This run uses the ASAP7 PDK with modified .lib files. The gates' delay, capacitance and power values were changed, so the results differ from those of the original ASAP7. The other PDK files (.lef, .gds, wire RC) are unchanged.

**config.mk**
```make
export PLATFORM = asap7
export DESIGN_NAME = latch_sr
export DESIGN_NICKNAME = d
export VERILOG_FILES = /design/src/rtl/latch_sr.sv
export SDC_FILE = /design/constraint.sdc
export NUM_CORES = 1
export LEC_CHECK = 0
export BC_NLDM_LIB_FILES = /design/modified/asap7sc7p5t_AO_RVT_FF_nldm_211120.lib /design/modified/asap7sc7p5t_INVBUF_RVT_FF_nldm_220122.lib /design/modified/asap7sc7p5t_OA_RVT_FF_nldm_211120.lib /design/modified/asap7sc7p5t_SIMPLE_RVT_FF_nldm_211120.lib /design/modified/asap7sc7p5t_SEQ_RVT_FF_nldm_220123.lib
export BUFFER_PORTS_ARGS = -buffer_cell BUFx2_ASAP7_75t_R
export CORE_AREA = 1.5 1.5 5.6 5.8
export CORNER = BC
export DETAILED_ROUTE_END_ITERATION = 8
export DIE_AREA = 0 0 7.1 7.3
export HOLD_SLACK_MARGIN = 6.0
export PLACE_DENSITY = 0.47
export SYNTH_ARGS = -nofsm -noshare
export SYNTH_HDL_FRONTEND = slang
export SYNTH_SLANG_ARGS = --single-unit
```
**constraint.sdc**
```tcl
# times in ps, capacitances in fF
create_clock -name clk -period 165 [get_ports clk]
set_input_delay 16.5 -clock clk [delete_from_list [all_inputs] [get_ports clk]]
set_output_delay 16.5 -clock clk [all_outputs]
set_load 5 [all_outputs]
```
**src/rtl/latch_sr.sv**
```systemverilog
// latch_sr: per-bit clocked set/reset flag register with optional request
// synchronizers, complementary outputs and one-cycle change-of-state pulses.
module latch_sr #(
  parameter int               WIDTH        = 1,
  parameter int               SYNC_STAGES  = 2,
  parameter logic [WIDTH-1:0] RESET_VALUE  = '0,
  parameter int               SET_DOMINANT = 0
) (
  input  logic             clk,
  input  logic             rst_n,
  input  logic [WIDTH-1:0] s,
  input  logic [WIDTH-1:0] r,
  output logic [WIDTH-1:0] q,
  output logic [WIDTH-1:0] q_n,
  output logic [WIDTH-1:0] q_rise,
  output logic [WIDTH-1:0] q_fall
);

  logic [WIDTH-1:0] ss;
  logic [WIDTH-1:0] rs;
  logic [WIDTH-1:0] flag_d;
  logic [WIDTH-1:0] flag_q;
  logic [WIDTH-1:0] prev_q;

  // Both-active resolution is a build-time choice, so no indeterminate state exists.
  function automatic logic [WIDTH-1:0] sr_next(input logic [WIDTH-1:0] cur,
                                               input logic [WIDTH-1:0] set_req,
                                               input logic [WIDTH-1:0] clr_req);
    if (SET_DOMINANT != 0) begin
      return (cur & ~clr_req) | set_req;
    end
    return (cur | set_req) & ~clr_req;
  endfunction

  generate
    if (SYNC_STAGES == 0) begin : g_nosync
      assign ss = s;
      assign rs = r;
    end else begin : g_sync
      logic [WIDTH-1:0] s_sync_q [SYNC_STAGES];
      logic [WIDTH-1:0] r_sync_q [SYNC_STAGES];

      // Stage p0..pN-1: s and r share one chain depth so their relative timing holds.
      always_ff @(posedge clk or negedge rst_n) begin
        if (!rst_n) begin
          for (int i = 0; i < SYNC_STAGES; i++) begin
            s_sync_q[i] <= '0;
            r_sync_q[i] <= '0;
          end
        end else begin
          s_sync_q[0] <= s;
          r_sync_q[0] <= r;
          for (int i = 1; i < SYNC_STAGES; i++) begin
            s_sync_q[i] <= s_sync_q[i-1];
            r_sync_q[i] <= r_sync_q[i-1];
          end
        end
      end

      assign ss = s_sync_q[SYNC_STAGES-1];
      assign rs = r_sync_q[SYNC_STAGES-1];
    end
  endgenerate

  always_comb begin
    flag_d = sr_next(flag_q, ss, rs);
  end

  // Flag stage plus its one-edge-delayed copy for change detection.
  always_ff @(posedge clk or negedge rst_n) begin
    if (!rst_n) begin
      flag_q <= RESET_VALUE;
      prev_q <= RESET_VALUE;
    end else begin
      flag_q <= flag_d;
      prev_q <= flag_q;
    end
  end

  assign q      = flag_q;
  assign q_n    = ~flag_q;
  assign q_rise = flag_q & ~prev_q;
  assign q_fall = ~flag_q & prev_q;

endmodule

```
**asap7_excerpts/config.mk**
```make
# From asap7/config.mk (excerpt)
# The design's config.mk overrides what is set with ?=.
export DONT_USE_CELLS          = *x1p*_ASAP7* *xp*_ASAP7*
export DONT_USE_CELLS          += SDF* ICG*
export PLACE_DENSITY ?= 0.60
export MIN_ROUTING_LAYER       ?= M2
export MIN_CLK_ROUTING_LAYER   ?= M4
export MAX_ROUTING_LAYER       ?= M7
```
**asap7_excerpts/tech.lef**
```lef
# From asap7/lef/asap7_tech_1x_201209.lef (excerpt)
LAYER M1
  TYPE ROUTING ;
  DIRECTION VERTICAL ;
  PITCH 0.036 ;
  WIDTH 0.018 ;
END M1
LAYER M2
  TYPE ROUTING ;
  DIRECTION HORIZONTAL ;
  WIDTH 0.018 ;
  PITCH 0.045 0.036 ;
END M2
LAYER M3
  TYPE ROUTING ;
  DIRECTION VERTICAL ;
  PITCH 0.036 ;
  WIDTH 0.018 ;
END M3
LAYER M4
  TYPE ROUTING ;
  DIRECTION HORIZONTAL ;
  PITCH 0.048 ;
  WIDTH 0.024 ;
END M4
LAYER M5
  TYPE ROUTING ;
  DIRECTION VERTICAL ;
  PITCH 0.048 ;
  WIDTH 0.024 ;
END M5
LAYER M6
  TYPE ROUTING ;
  DIRECTION HORIZONTAL ;
  PITCH 0.064 ;
  WIDTH 0.032 ;
END M6
LAYER M7
  TYPE ROUTING ;
  DIRECTION VERTICAL ;
  PITCH 0.064 ;
  WIDTH 0.032 ;
  TYPE ROUTING ;
  DIRECTION VERTICAL ;
END M7
# From asap7/lef/asap7sc7p5t_28_R_1x_220121a.lef (excerpt)
SITE asap7sc7p5t
  CLASS CORE ;
  SIZE 0.054 BY 0.270 ;
END asap7sc7p5t
```
**asap7_excerpts/setRC.tcl**
```tcl
# From asap7/setRC.tcl (excerpt)
# kohm/um and fF/um, for estimates until the routed wires are extracted.
set_layer_rc -layer M2 -resistance 4.62311E-02 -capacitance 1.84542E-01
set_layer_rc -layer M3 -resistance 3.63251E-02 -capacitance 1.53955E-01
set_layer_rc -layer M4 -resistance 2.03083E-02 -capacitance 1.89434E-01
set_layer_rc -layer M5 -resistance 1.93005E-02 -capacitance 1.71593E-01
set_layer_rc -layer M6 -resistance 1.18619E-02 -capacitance 1.76146E-01
set_layer_rc -layer M7 -resistance 1.25311E-02 -capacitance 1.47030E-01
set_wire_rc -signal -resistance 3.23151E-02 -capacitance 1.73323E-01
set_wire_rc -clock -resistance 5.13971E-02 -capacitance 1.44549E-01
```
**asap7_excerpts/modified/cells.lib**
```liberty
/* modified .lib (not the original values) */
/* Excerpt of the modified library that the flow read. Cells: for some kinds of gate, the type with
   the most instances after synthesis (run 1). It also covers part of the worst setup path after
   synthesis (run 1). Some of that path's arcs have their delay table, with only the index points
   near the path's slews and loads. The other tables are samples, cut to their first index points.
   Units and nominal conditions, the same in each file, are given once. Everything else is left out.
   */
/* /design/modified/asap7sc7p5t_INVBUF_RVT_FF_nldm_220122.lib (modified) */
library (asap7sc7p5t_INVBUF_RVT_FF_nldm_211120) {
  delay_model : table_lookup;
  capacitive_load_unit (1,ff);
  leakage_power_unit : "1pW";
  time_unit : "1ps";
  voltage_unit : "1V";
  nom_voltage : 0.77;
  lu_table_template (delay_template_7x7_x1) {
    variable_1 : input_net_transition;
    variable_2 : total_output_net_capacitance;
  }
  power_lut_template (power_template_7x7_x1) {
    variable_1 : input_transition_time;
    variable_2 : total_output_net_capacitance;
  }
  cell (INVx1_ASAP7_75t_R) {
    area : 0.04374;
    leakage_power () {
      value : 37.8348;
    }
    pin (Y) {
      direction : output;
      function : "!A";
      max_capacitance : 46.08;
      internal_power () {
        related_pin : "A";
        rise_power (power_template_7x7_x1) {
          index_1 ("5, 10");
          index_2 ("0.72, 1.44, 2.88");
          values ( \
            "0.249782, 0.257253, 0.263382", \
            "0.240498, 0.244994, 0.249544" \
          );
        }
      }
    }
    pin (A) {
      direction : input;
      capacitance : 0.854645;
    }
  }
  cell (INVx3_ASAP7_75t_R) {
    area : 0.0729;
    pin (Y) {
      direction : output;
      function : "!A";
      max_capacitance : 92.16;
      timing () {
        related_pin : "A";
        timing_sense : negative_unate;
        timing_type : combinational;
        cell_rise (delay_template_7x7_x1) {
          index_1 ("20, 40, 80");
          index_2 ("2.88, 5.76, 11.52, 23.04");
          values ( \
            "10.7966, 14.8484, 21.1333, 32.7771", \
            "14.4335, 19.8858, 28.1401, 40.7973", \
            "19.3806, 26.7491, 37.5468, 54.4622" \
          );
        }
      }
    }
    pin (A) {
      direction : input;
      capacitance : 2.44931;
    }
  }
}
/* /design/modified/asap7sc7p5t_OA_RVT_FF_nldm_211120.lib (modified) */
library (asap7sc7p5t_OA_RVT_FF_nldm_211120) {
  lu_table_template (delay_template_7x7_x1) {
    variable_1 : input_net_transition;
    variable_2 : total_output_net_capacitance;
  }
  power_lut_template (power_template_7x7_x1) {
    variable_1 : input_transition_time;
    variable_2 : total_output_net_capacitance;
  }
  cell (OA21x2_ASAP7_75t_R) {
    area : 0.10206;
    leakage_power () {
      value : 195.348;
    }
    pin (Y) {
      direction : output;
      function : "(A1 * B) + (A2 * B)";
      max_capacitance : 92.16;
      timing () {
        related_pin : "A2";
        timing_sense : positive_unate;
        timing_type : combinational;
        cell_rise (delay_template_7x7_x1) {
          index_1 ("10, 20, 40");
          index_2 ("1.44, 2.88");
          values ( \
            "26.88, 30.9932", \
            "31.2965, 35.3989", \
            "37.3387, 41.5483" \
          );
        }
      }
      internal_power () {
        related_pin : "B";
        when : "(!A1 * A2)";
        rise_power (power_template_7x7_x1) {
          index_1 ("5, 10");
          index_2 ("1.44, 2.88");
          values ( \
            "0.360393, 0.377071", \
            "0.3506, 0.366171" \
          );
        }
      }
    }
    pin (A1) {
      direction : input;
      capacitance : 0.729661;
    }
    pin (A2) {
      direction : input;
      capacitance : 0.765218;
    }
    pin (B) {
      direction : input;
      capacitance : 0.750859;
    }
  }
}
/* /design/modified/asap7sc7p5t_SIMPLE_RVT_FF_nldm_211120.lib (modified) */
library (asap7sc7p5t_SIMPLE_RVT_FF_nldm_250407) {
  lu_table_template (delay_template_7x7) {
    variable_1 : input_net_transition;
    variable_2 : total_output_net_capacitance;
  }
  cell (AND2x2_ASAP7_75t_R) {
    area : 0.08748;
    cell_leakage_power : 157.19;
    leakage_power () {
      value : 157.19;
    }
    pin (Y) {
      direction : output;
      function : "(A * B)";
      max_capacitance : 92.16;
      timing () {
        related_pin : "A";
        timing_sense : positive_unate;
        timing_type : combinational;
        cell_rise (delay_template_7x7) {
          index_1 ("5, 10");
          index_2 ("1.44, 2.88");
          values ( \
            "21.8431, 25.5833", \
            "23.3011, 27.0377" \
          );
        }
      }
    }
    pin (A) {
      direction : input;
      capacitance : 0.684288;
    }
    pin (B) {
      direction : input;
      capacitance : 0.698183;
    }
  }
  cell (NOR2x1_ASAP7_75t_R) {
    area : 0.08748;
    cell_leakage_power : 53.6713;
    leakage_power () {
      value : 53.6713;
    }
    pin (Y) {
      direction : output;
      function : "(!A * !B)";
      max_capacitance : 46.08;
      timing () {
        related_pin : "A";
        timing_sense : negative_unate;
        timing_type : combinational;
        cell_rise (delay_template_7x7) {
          index_1 ("5, 10, 20");
          index_2 ("0.72, 1.44");
          values ( \
            "6.86443, 8.7756", \
            "8.09743, 10.0696", \
            "9.68593, 12.0373" \
          );
        }
      }
    }
    pin (A) {
      direction : input;
      capacitance : 1.32912;
    }
    pin (B) {
      direction : input;
      capacitance : 1.34711;
    }
  }
  cell (TIEHIx1_ASAP7_75t_R) {
    area : 0.04374;
    cell_leakage_power : 1.15889;
    leakage_power () {
      value : 1.15889;
    }
    pin (H) {
      direction : output;
      function : "1";
    }
  }
}
/* /design/modified/asap7sc7p5t_SEQ_RVT_FF_nldm_220123.lib (modified) */
library (asap7sc7p5t_SEQ_RVT_FF_nldm_220123) {
  lu_table_template (delay_template_7x7) {
    variable_1 : input_net_transition;
    variable_2 : total_output_net_capacitance;
  }
  power_lut_template (passive_power_template_7x1) {
    variable_1 : input_transition_time;
  }
  cell (DFFASRHQNx1_ASAP7_75t_R) {
    area : 0.37908;
    leakage_power () {
      value : 329.861;
    }
    pin (QN) {
      direction : output;
      function : "IQN";
      max_capacitance : 46.08;
      timing () {
        related_pin : "CLK";
        timing_sense : non_unate;
        timing_type : rising_edge;
        cell_fall (delay_template_7x7) {
          index_1 ("5, 10");
          index_2 ("2.88, 5.76, 11.52");
          values ( \
            "72.9403, 87.9682, 112.204", \
            "75.3394, 90.3628, 114.598" \
          );
        }
      }
    }
    pin (CLK) {
      direction : input;
      capacitance : 0.639003;
      internal_power () {
        when : "(!D * !RESETN * !SETN * !QN)";
        rise_power (passive_power_template_7x1) {
          index_1 ("5, 10");
          values ( \
            "0.54189, 0.534049" \
          );
        }
      }
    }
    pin (D) {
      direction : input;
      capacitance : 0.791755;
    }
    pin (RESETN) {
      direction : input;
      capacitance : 1.01969;
    }
    pin (SETN) {
      direction : input;
      capacitance : 1.47886;
    }
    ff (IQN,IQNN) {
      clear : "!SETN";
      clocked_on : "CLK";
      next_state : "!D";
      preset : "!RESETN";
    }
  }
}
```
# results with the modified .lib
# The excerpt's cells in the synthesized netlist (run 1)
# synth_cell_usage
cell,count,area_um2
DFFASRHQNx1,6,2.274
INVx1,3,0.131
OA21x2,1,0.102
AND2x2,1,0.087
NOR2x1,1,0.087
INVx3,1,0.073
TIEHIx1,1,0.044
all cells,14,2.799

# Cell delays on the worst setup path before layout (run 1)
# Ideal clock, no wire load.
# synth_path_start
path_type,register to register
launch_clock_arrival_ps,0.0
# synth_path_arcs
cell,pins,edge_in_out,in_slew_ps,load_cap_fF,cell_delay_ps,t_out_ps
DFFASRHQNx1,CLK to QN,rise to fall,0.0,7.45,92.7,92.7
INVx3,A to Y,fall to rise,75.2,8.60,31.1,123.8
OA21x2,A2 to Y,rise to rise,38.8,0.79,35.1,158.9
# synth_capture
arrival_ps,158.9
required_ps,141.4
setup_slack_ps,-17.5

# results with the modified .lib
==> impl_metrics.json, run 1 <==
{
  "outcome": "complete, but fails checks",
  "violations": "setup timing",
  "fillCellCount": 80,
  "synth.avg_cell_area_um2": 0.200,
  "die_span_x_um": 7.10,
  "stages_on_worst_setup_path": 3,
  "grt_setup_unrepaired": "true",
  "hold_depth": 3,
  "holdPathEnd": "g_sync.s_sync_q[1]$_DFF_PN0_",
  "vdd_ir_drop_max_mv": 4.78,
  "grt.total_usage_pct": 1.60,
  "crit_family": "flip-flops",
  "finalHoldViolCount": 0,
  "io-pin-count": 8,
  "postLayoutSetupSlackWorst_ps": -47.6,
  "layout.cells.most_common_list": "BUFx2_ASAP7_75t_R (15), DFFASRHQNx1_ASAP7_75t_R (6), TIEHIx1_ASAP7_75t_R (6), INVx1_ASAP7_75t_R (3)",
  "worst_r2r_endpoint": "q$_DFF_PN0_",
  "fin_worst_hold_slack_ps": 12.2,
  "synth.cell_area_um2": 2.80,
  "cts_num_sinks": 6,
  "finish.net_count": 44,
  "synth_comb_area_leader": "buffers and inverters",
  "synth_compound_gate_area_share_pct": 3.65,
  "critical_path.cell_chain": "INVx3 > AND2x4 > BUFx6f",
  "placedCellCount": 56,
  "grt_start_max_net_pins": 7,
  "cts_inserted_buffers": 3,
  "globalRoute.totalOverflow": 0,
  "first_global_vias": 227,
  "seq_area_frac_synth_pct": 81.3,
  "first_pass_grt_wire_length_um": 93,
  "fin_cells": 68,
  "synth_xor_area_share_pct": 0,
  "portBuffers": 7,
  "synth_top_cell_area_share_pct": 81.2,
  "static-leakage-power_nw": 2.87,
  "initialDrtViolationCount": 0,
  "area_growth_syn_to_layout_pct": 96.9,
  "layout.cells.most_common": "BUFx2_ASAP7_75t_R",
  "power_density_nw_per_um2": 28900,
  "cp-end-kind": "output port",
  "hp-start": "s",
  "hpwlAfterDp_um": 37.7,
  "final_min_period_ps": 213,
  "drive_gt1_share_pct": 57.9,
  "max_cap_violations": 0,
  "clk_path_buf_depth": 2,
  "diodes_inserted": 0,
  "finalWirelength_um": 55,
  "htree_levels": 1,
  "slowest_stage": "DFFASRHQNx1_ASAP7_75t_R",
  "detail_route.wl_per_cell_um": 0.809,
  "placeable_core_region_um2": 16.4,
  "worst_skew_pair.late_latency_ps": 47,
  "tritoncts": "built",
  "preCtsSetupSlack_ps": -3.72,
  "final.period_utilization_pct": 129,
  "final_skew_ps": 1.99,
  "initial_utilization_pct": 17.1,
  "dieHeight_um": 7.30,
  "clock_pin_slew_on_the_worst_setup_and_hold_paths_ps": 17,
  "worst-endpoint-required_ps": 149,
  "ant_nets": 0,
  "setup_viol": 5,
  "timing_limited_maximum_frequency_ghz": 4.70,
  "synthDistinctLibCells": 7,
  "arrival_ps": 196,
  "drv_slew": 0,
  "place.gp.congestion": 0.514,
  "synthesis.instances": 14,
  "floorplan.die_area_um2": 51.8,
  "clock_tree.root_cell": "BUFx2_ASAP7_75t_R",
  "vias_after_detailed_routing": 212,
  "rows": 15,
  "synth_warnings": 1,
  "setup.worst_path.class": "flop to output port",
  "slowest_delay_ps": 80,
  "synth_area_leader_cell": "DFFASRHQNx1_ASAP7_75t_R",
  "rr_worst_depth": 3,
  "timing.slew.headroom_pct": 85.7,
  "tightest_slew_ps": 45.9,
  "ys_ff_latch": 6,
  "setup.worst_path.start_class": "flop",
  "rr_startpoint": "q$_DFF_PN0_",
  "post_drt_via_cell_ratio": 3.12,
  "synth_area_leaders": "DFFASRHQNx1_ASAP7_75t_R (81%), INVx1_ASAP7_75t_R (4.7%), OA21x2_ASAP7_75t_R (3.6%)",
  "critical_path.max_fanout": 5,
  "drt-pass1-iter-count": 1,
  "synth-adder-area-share_pct": 0,
  "timing.critical_path.buf_inv": 2,
  "synthSimpleGateAreaFrac_pct": 6.25,
  "reg2reg_setup_slack_ps": -5,
  "hold_class": "input port to flop",
  "post-route-drc-count": 0
}
[how the worst max path moves through the flow]
stage                        endpoint        start  slack, ps
final                          q_rise  q$_DFF_PN0_        -48
after detailed placement       q_rise  q$_DFF_PN0_         -4
after floorplan           q$_DFF_PN0_  q$_DFF_PN0_        -18
after CTS                      q_rise  q$_DFF_PN0_        -48
after global routing           q_rise  q$_DFF_PN0_        -54
after global placement         q_rise  q$_DFF_PN0_         -1
[per-stage QoR]
step	total power (W)	TNS, ps	area, um2	utilization [%]
finish	0.000159	-156	5.51	33.6
global placement	0.0000949	-1.11	4.40	26.8
detailed placement	0.0000953	-3.72	4.40	26.8
floorplan	0.0000877	-35.4	3.02	-
CTS	0.000160	-160	5.51	33.6
global route	0.000164	-182	5.51	33.6
[flip-flops by register name, summed over array words and instances, names as in the netlist]
| name | cells |
|---|---|
| g_sync.r_sync_q | 1 |
| g_sync.s_sync_q | 1 |
| rs | 1 |
| ss | 1 |
| q | 1 |
| prev_q | 1 |
[Yosys cell counts, drive strengths merged]
| cell | instances |
|---|---|
| DFFASRHQN | 6 |
| NOR2 | 1 |
| INV | 4 |
| TIEHI | 1 |
| AND2 | 1 |
| OA21 | 1 |
[metal layers]
metal	global-route usage [%]	wire length (um)
M5	0.254	0
M7	0	0
M4	2.35	9
M3	3.15	26
M2	2.20	19
M6	0	0
[cell type report]
type / instances / area (um2) / share of cell area, %
repair buffers: 16 / 1.34 / 24.3
tie cells: 6 / 0.262 / 4.76
inverters: 4 / 0.204 / 3.70
well taps: 30 / 0.875 / 15.9
flip-flops and latches: 6 / 2.27 / 41.3
clock buffers: 3 / 0.219 / 3.97
multi-input cells: 3 / 0.335 / 6.08
[worst min-delay path, stage by stage]
cell	delay (ps)
BUFx2_ASAP7_75t_R	18
BUFx2_ASAP7_75t_R	22
BUFx2_ASAP7_75t_R	23
[repair_timing]
action / CTS / global route
setup buffers: 2 / 0
hold endpoints to repair: 8 / 0
hold buffers: 7 / 0
endpoints found under the setup margin: 4 / 5
resized for setup: 7 / 0
[power by group]
group	total, W	switching (W)	internal [W]
clock	0.0000551	0.0000209	0.0000342
sequential	0.0000756	0.00000209	0.0000735
combinational	0.0000287	0.0000120	0.0000167
[cells by family (layout without fill, tap and decap cells)]
family | Yosys count | after routing
AOI/OAI and AO/OA | 1 | 1
buffers and inverters | 4 | 23
DFF | 6 | 6
other | 1 | 6
and+or+nand+nor | 2 | 2
Power figures use the tool's default switching activity.
==> run 2: changes to the inputs <==
- GPL_ROUTABILITY_DRIVEN: unset -> 0
- REMOVE_ABC_BUFFERS: unset -> 1
- SKIP_CTS_REPAIR_TIMING: unset -> 1
# results with the modified .lib
==> impl_metrics.json, run 2 (same netlist as run 1, synthesis figures left out) <==
{
  "outcome": "complete, but fails checks",
  "violations": "setup timing",
  "post-route-drc-count": 0,
  "hold_depth": 3,
  "holdPathEnd": "g_sync.s_sync_q[1]$_DFF_PN0_",
  "final_min_period_ps": 211,
  "timing.slew.headroom_pct": 85.5,
  "finish.utilization_pct": 33.1,
  "layout.cells.most_common_list": "BUFx2_ASAP7_75t_R (15), DFFASRHQNx1_ASAP7_75t_R (6), TIEHIx1_ASAP7_75t_R (6), INVx1_ASAP7_75t_R (3), BUFx6f_ASAP7_75t_R (2)",
  "first_global_vias": 190,
  "post_drt_via_cell_ratio": 3.10,
  "max_cap_violations": 0,
  "placedCellCount": 56,
  "setup.worst_path.start_class": "flop",
  "fin_cells": 67,
  "clk_path_buf_depth": 2,
  "dieHeight_um": 7.30,
  "grt.total_usage_pct": 1.28,
  "area_growth_syn_to_layout_pct": 93.8,
  "hpwlAfterDp_um": 37.3,
  "placeable_core_region_um2": 16.4,
  "critical_path.max_fanout": 4,
  "setup_viol": 5,
  "final_skew_ps": 2.00,
  "globalRoute.totalOverflow": 0,
  "cts_num_sinks": 6,
  "diodes_inserted": 0,
  "grt_setup_unrepaired": "true",
  "cp-end-kind": "output port",
  "reg2reg_setup_slack_ps": -6,
  "clock_pin_slew_on_the_worst_setup_and_hold_paths_ps": 17,
  "hold_class": "input port to flop",
  "setup.worst_path.class": "flop to output port",
  "htree_levels": 1,
  "rr_worst_depth": 3,
  "multiInputGateArea_um2": 0.335,
  "hp-start": "s",
  "finish.net_count": 43,
  "initial_utilization_pct": 17.1,
  "layout.cells.most_common": "BUFx2_ASAP7_75t_R",
  "vdd_ir_drop_max_mv": 4.95,
  "worst-endpoint-required_ps": 149,
  "static-leakage-power_nw": 2.80,
  "drt-pass1-iter-count": 1,
  "detail_route.wl_per_cell_um": 0.791,
  "fin_setup_tns_ps": -155,
  "drive_gt1_share_pct": 56.8,
  "die_span_x_um": 7.10,
  "power_density_nw_per_um2": 29200,
  "clock_tree.root_cell": "BUFx2_ASAP7_75t_R",
  "register_area_um2": 2.27,
  "final.period_utilization_pct": 128,
  "finalWirelength_um": 53,
  "tritoncts": "built",
  "drv_slew": 0,
  "cts_inserted_buffers": 3,
  "worst_r2r_endpoint": "q$_DFF_PN0_",
  "finalHoldViolCount": 0,
  "totalPowerFinal_w": 0.000158,
  "design_area_um2": 5.42,
  "worst_skew_pair.late_latency_ps": 47,
  "first_pass_grt_wire_length_um": 71,
  "io-pin-count": 8,
  "ant_nets": 0,
  "fillCellCount": 82,
  "floorplan.die_area_um2": 51.8,
  "rr_startpoint": "q$_DFF_PN0_",
  "arrival_ps": 195,
  "timing_limited_maximum_frequency_ghz": 4.74,
  "rows": 15,
  "grt_start_max_net_pins": 7,
  "dpl_cell_area_um2": 4.40,
  "vias_after_detailed_routing": 208,
  "tightest_slew_ps": 46.3,
  "initialDrtViolationCount": 0,
  "postLayoutSetupSlackWorst_ps": -46.1,
  "portBuffers": 7
}
run 2: cell types whose count changed in the layout (fill, tap and decap cells not counted), sizes merged:
cell  before  now
BUF       19   18
run 2: worst max path at each step:
stage                start          end  slack (ps)  cells after the start
3_5_place_dp   q$_DFF_PN0_       q_rise          -4                      3
3_3_place_gp   q$_DFF_PN0_       q_rise          -1                      3
6_report       q$_DFF_PN0_       q_rise         -46                      3
5_1_grt        q$_DFF_PN0_       q_rise         -52                      3
2_1_floorplan  q$_DFF_PN0_  q$_DFF_PN0_         -18                      2
4_1_cts        q$_DFF_PN0_       q_rise         -59                      3
run 2: report_power, final:
group | switching [W] | total, W | internal [W]
Combinational | 0.0000118 | 0.0000275 | 0.0000157
Clock | 0.0000209 | 0.0000551 | 0.0000342
Sequential | 0.00000207 | 0.0000756 | 0.0000735
run 2: per-layer routing:
layer  global-route usage (%)  routed length, um
M2                       1.84                 17
M3                       1.89                 25
M4                       2.51                 10
M5                      0.254                  0
M6                          0                  0
M7                          0                  0
run 2: per-stage QoR:
stage,hold slack [ps],setup WS (ps)
floorplan,-9.87,-17.5
global placement,16.8,-1.11
detailed placement,16.2,-3.96
CTS,-36.8,-59.1
global route,9.58,-52.4
finish,12.2,-46.1
run 2: final cells by class:
| type | count | share of cell area [%] |
|---|---|---|
| Timing Repair Buffer | 15 | 23.1 |
| Inverter | 4 | 3.76 |
| Multi-Input combinational cell | 3 | 6.18 |
| Sequential cell | 6 | 41.9 |
| Clock buffer | 3 | 4.03 |
| Tie cell | 6 | 4.84 |
| Tap cell | 30 | 16.1 |
run 2: critical path, stage by stage (launching register included):
cell and delay [ps]:
DFFASRHQNx1_ASAP7_75t_R 80, INVx3_ASAP7_75t_R 17, AND2x4_ASAP7_75t_R 25, BUFx6f_ASAP7_75t_R 24
==> run 3: changes to the inputs <==
- ABC_AREA: unset -> 1
- PLACE_DENSITY: 0.47 -> 0.48
# results with the modified .lib
==> impl_metrics.json, run 3 <==
{
  "cts_inserted_buffers": 3,
  "cp-end-kind": "output port",
  "hpwlAfterDp_um": 36.6,
  "rows": 15,
  "critical_path.max_fanout": 4,
  "synth.avg_cell_area_um2": 0.186,
  "tightest_slew_ps": 47.0,
  "floorplan.die_area_um2": 51.8,
  "static-leakage-power_nw": 2.94,
  "drt-pass1-iter-count": 1,
  "synth_warnings": 1,
  "final_skew_ps": 1.73,
  "postLayoutSetupSlackWorst_ps": -45.4,
  "post_drt_via_cell_ratio": 3.04,
  "cts_num_sinks": 6,
  "detail_route.wl_per_cell_um": 0.803,
  "die_span_x_um": 7.10,
  "clk_path_buf_depth": 2,
  "hold_class": "input port to flop",
  "drive_gt1_share_pct": 53.7,
  "synth.cell_area_um2": 2.97,
  "grt.total_usage_pct": 1.40,
  "design_area_um2": 5.70,
  "outcome": "complete, but fails checks",
  "finish.net_count": 47,
  "dpl_cell_area_um2": 4.67,
  "vias_after_detailed_routing": 216,
  "diodes_inserted": 0,
  "synth_area_leader_cell": "DFFASRHQNx1_ASAP7_75t_R",
  "placeable_core_region_um2": 16.4,
  "totalPowerFinal_w": 0.000161,
  "fillCellCount": 82,
  "power_density_nw_per_um2": 28300,
  "worst-endpoint-required_ps": 149,
  "area_growth_syn_to_layout_pct": 91.7,
  "layout.cells.most_common_list": "BUFx2_ASAP7_75t_R (16), DFFASRHQNx1_ASAP7_75t_R (6), TIEHIx1_ASAP7_75t_R (6), INVx1_ASAP7_75t_R (4), NOR2x1_ASAP7_75t_R (3)",
  "finalWirelength_um": 57,
  "htree_levels": 1,
  "layout.cells.most_common": "BUFx2_ASAP7_75t_R",
  "timing_limited_maximum_frequency_ghz": 4.75,
  "max_cap_violations": 0,
  "setup_viol": 6,
  "clock_pin_slew_on_the_worst_setup_and_hold_paths_ps": 17,
  "netlist_top_cells_count": "DFFASRHQNx1_ASAP7_75t_R (6), INVx1_ASAP7_75t_R (4), NOR2x1_ASAP7_75t_R (3)",
  "post_synthesis_async_set_or_reset_flop_share_pct": 100,
  "drv_slew": 0,
  "globalRoute.totalOverflow": 0,
  "ant_nets": 0,
  "first_global_vias": 184,
  "seq_area_frac_synth_pct": 76.5,
  "placedCellCount": 59,
  "clock_tree.root_cell": "BUFx2_ASAP7_75t_R",
  "initialDrtViolationCount": 0,
  "vdd_ir_drop_max_mv": 3.77,
  "synthesis.instances": 16,
  "worst_skew_pair.late_latency_ps": 47,
  "synthDistinctLibCells": 6,
  "synth_area_leaders": "DFFASRHQNx1_ASAP7_75t_R (76%), NOR2x1_ASAP7_75t_R (8.8%), INVx1_ASAP7_75t_R (5.9%)",
  "grt_start_max_net_pins": 7,
  "dieHeight_um": 7.30,
  "timing.slew.headroom_pct": 85.3,
  "grt_setup_unrepaired": "true",
  "initial_utilization_pct": 18.1,
  "post-route-drc-count": 0,
  "register_area_um2": 2.27,
  "violations": "setup timing",
  "synthMostInstantiatedCell": "DFFASRHQNx1_ASAP7_75t_R",
  "synthFlopType": "DFFASRHQNx1_ASAP7_75t_R",
  "io-pin-count": 8,
  "synth_top_cell_area_share_pct": 76.5,
  "final_min_period_ps": 210,
  "setup.worst_path.class": "flop to output port",
  "fin_cells": 71,
  "ys_ff_latch": 6,
  "arrival_ps": 194,
  "first_pass_grt_wire_length_um": 72,
  "portBuffers": 7,
  "tritoncts": "built",
  "finalHoldViolCount": 0,
  "multiInputGateArea_um2": 0.408,
  "final.period_utilization_pct": 128,
  "setup.worst_path.start_class": "flop"
}
run 3: cell count changes after synthesis:
cell	delta
AND2x4_ASAP7_75t_R	+1
OA21x2_ASAP7_75t_R	-1
NOR2x1_ASAP7_75t_R	+2
INVx1_ASAP7_75t_R	+1
AND2x2_ASAP7_75t_R	-1
run 3: cell families (layout without fill, tap and decap cells):
family                 count (synthesis)  after routing  share of synthesized area [%]
other                                  1              6                           1.47
AND/OR/NAND/NOR                        4              4                           13.7
flip-flops                             6              6                           76.5
buffers and inverters                  5             25                           8.33
run 3: cell type report:
cell class                      instances  share of cell area, %
Sequential cell                         6                   39.9
Timing Repair Buffer                   17                   24.8
Tap cell                               30                   15.3
Multi-Input combinational cell          4                   7.16
Tie cell                                6                   4.60
Inverter                                5                   4.35
Clock buffer                            3                   3.84
run 3: routing by layer:
| layer | wire length (um) | GRT usage, % |
|---|---|---|
| M2 | 21 | 1.84 |
| M3 | 25 | 1.89 |
| M4 | 7 | 2.51 |
| M5 | 1 | 1.02 |
| M6 | 0 | 0 |
| M7 | 0 | 0 |
run 3: critical path, cell delays in order (launching register included):
cell and delay, ps:
DFFASRHQNx1_ASAP7_75t_R 80, INVx3_ASAP7_75t_R 15, AND2x4_ASAP7_75t_R 27, BUFx6f_ASAP7_75t_R 24
run 3: stage by stage:
step                setup TNS, ps  util [%]  hold WS [ps]  worst slack (ps)
floorplan                   -23.1         -         -9.87             -11.4
global placement                0      28.4          16.7              3.76
detailed placement              0      28.4          16.1              1.62
CTS                          -171      29.8         -37.7             -55.4
global route                 -209      34.8          7.08             -53.0
finish                       -173      34.8          11.5             -45.4
run 3: path summary, 6_finish.rpt:
check | start | to | slack (ps) | cells after the start
max | q$_DFF_PN0_ | q_rise | -45 | 3
min | s | g_sync.s_sync_q[1]$_DFF_PN0_ | 12 | 3
max reg2reg | q$_DFF_PN0_ | q$_DFF_PN0_ | -20 | 5
min reg2reg | g_sync.s_sync_q[1]$_DFF_PN0_ | ss$_DFF_PN0_ | 48 | 1
max in group asynchronous | rst_n | q$_DFF_PN0_ | 125 | 4
min in group asynchronous | rst_n | ss$_DFF_PN0_ | 27 | 4
run 3: where the power goes:
part | internal (W) | switching (W)
clock | 0.0000342 | 0.0000215
combinational | 0.0000172 | 0.0000129
sequential | 0.0000735 | 0.00000213
total | 0.000125 | 0.0000364
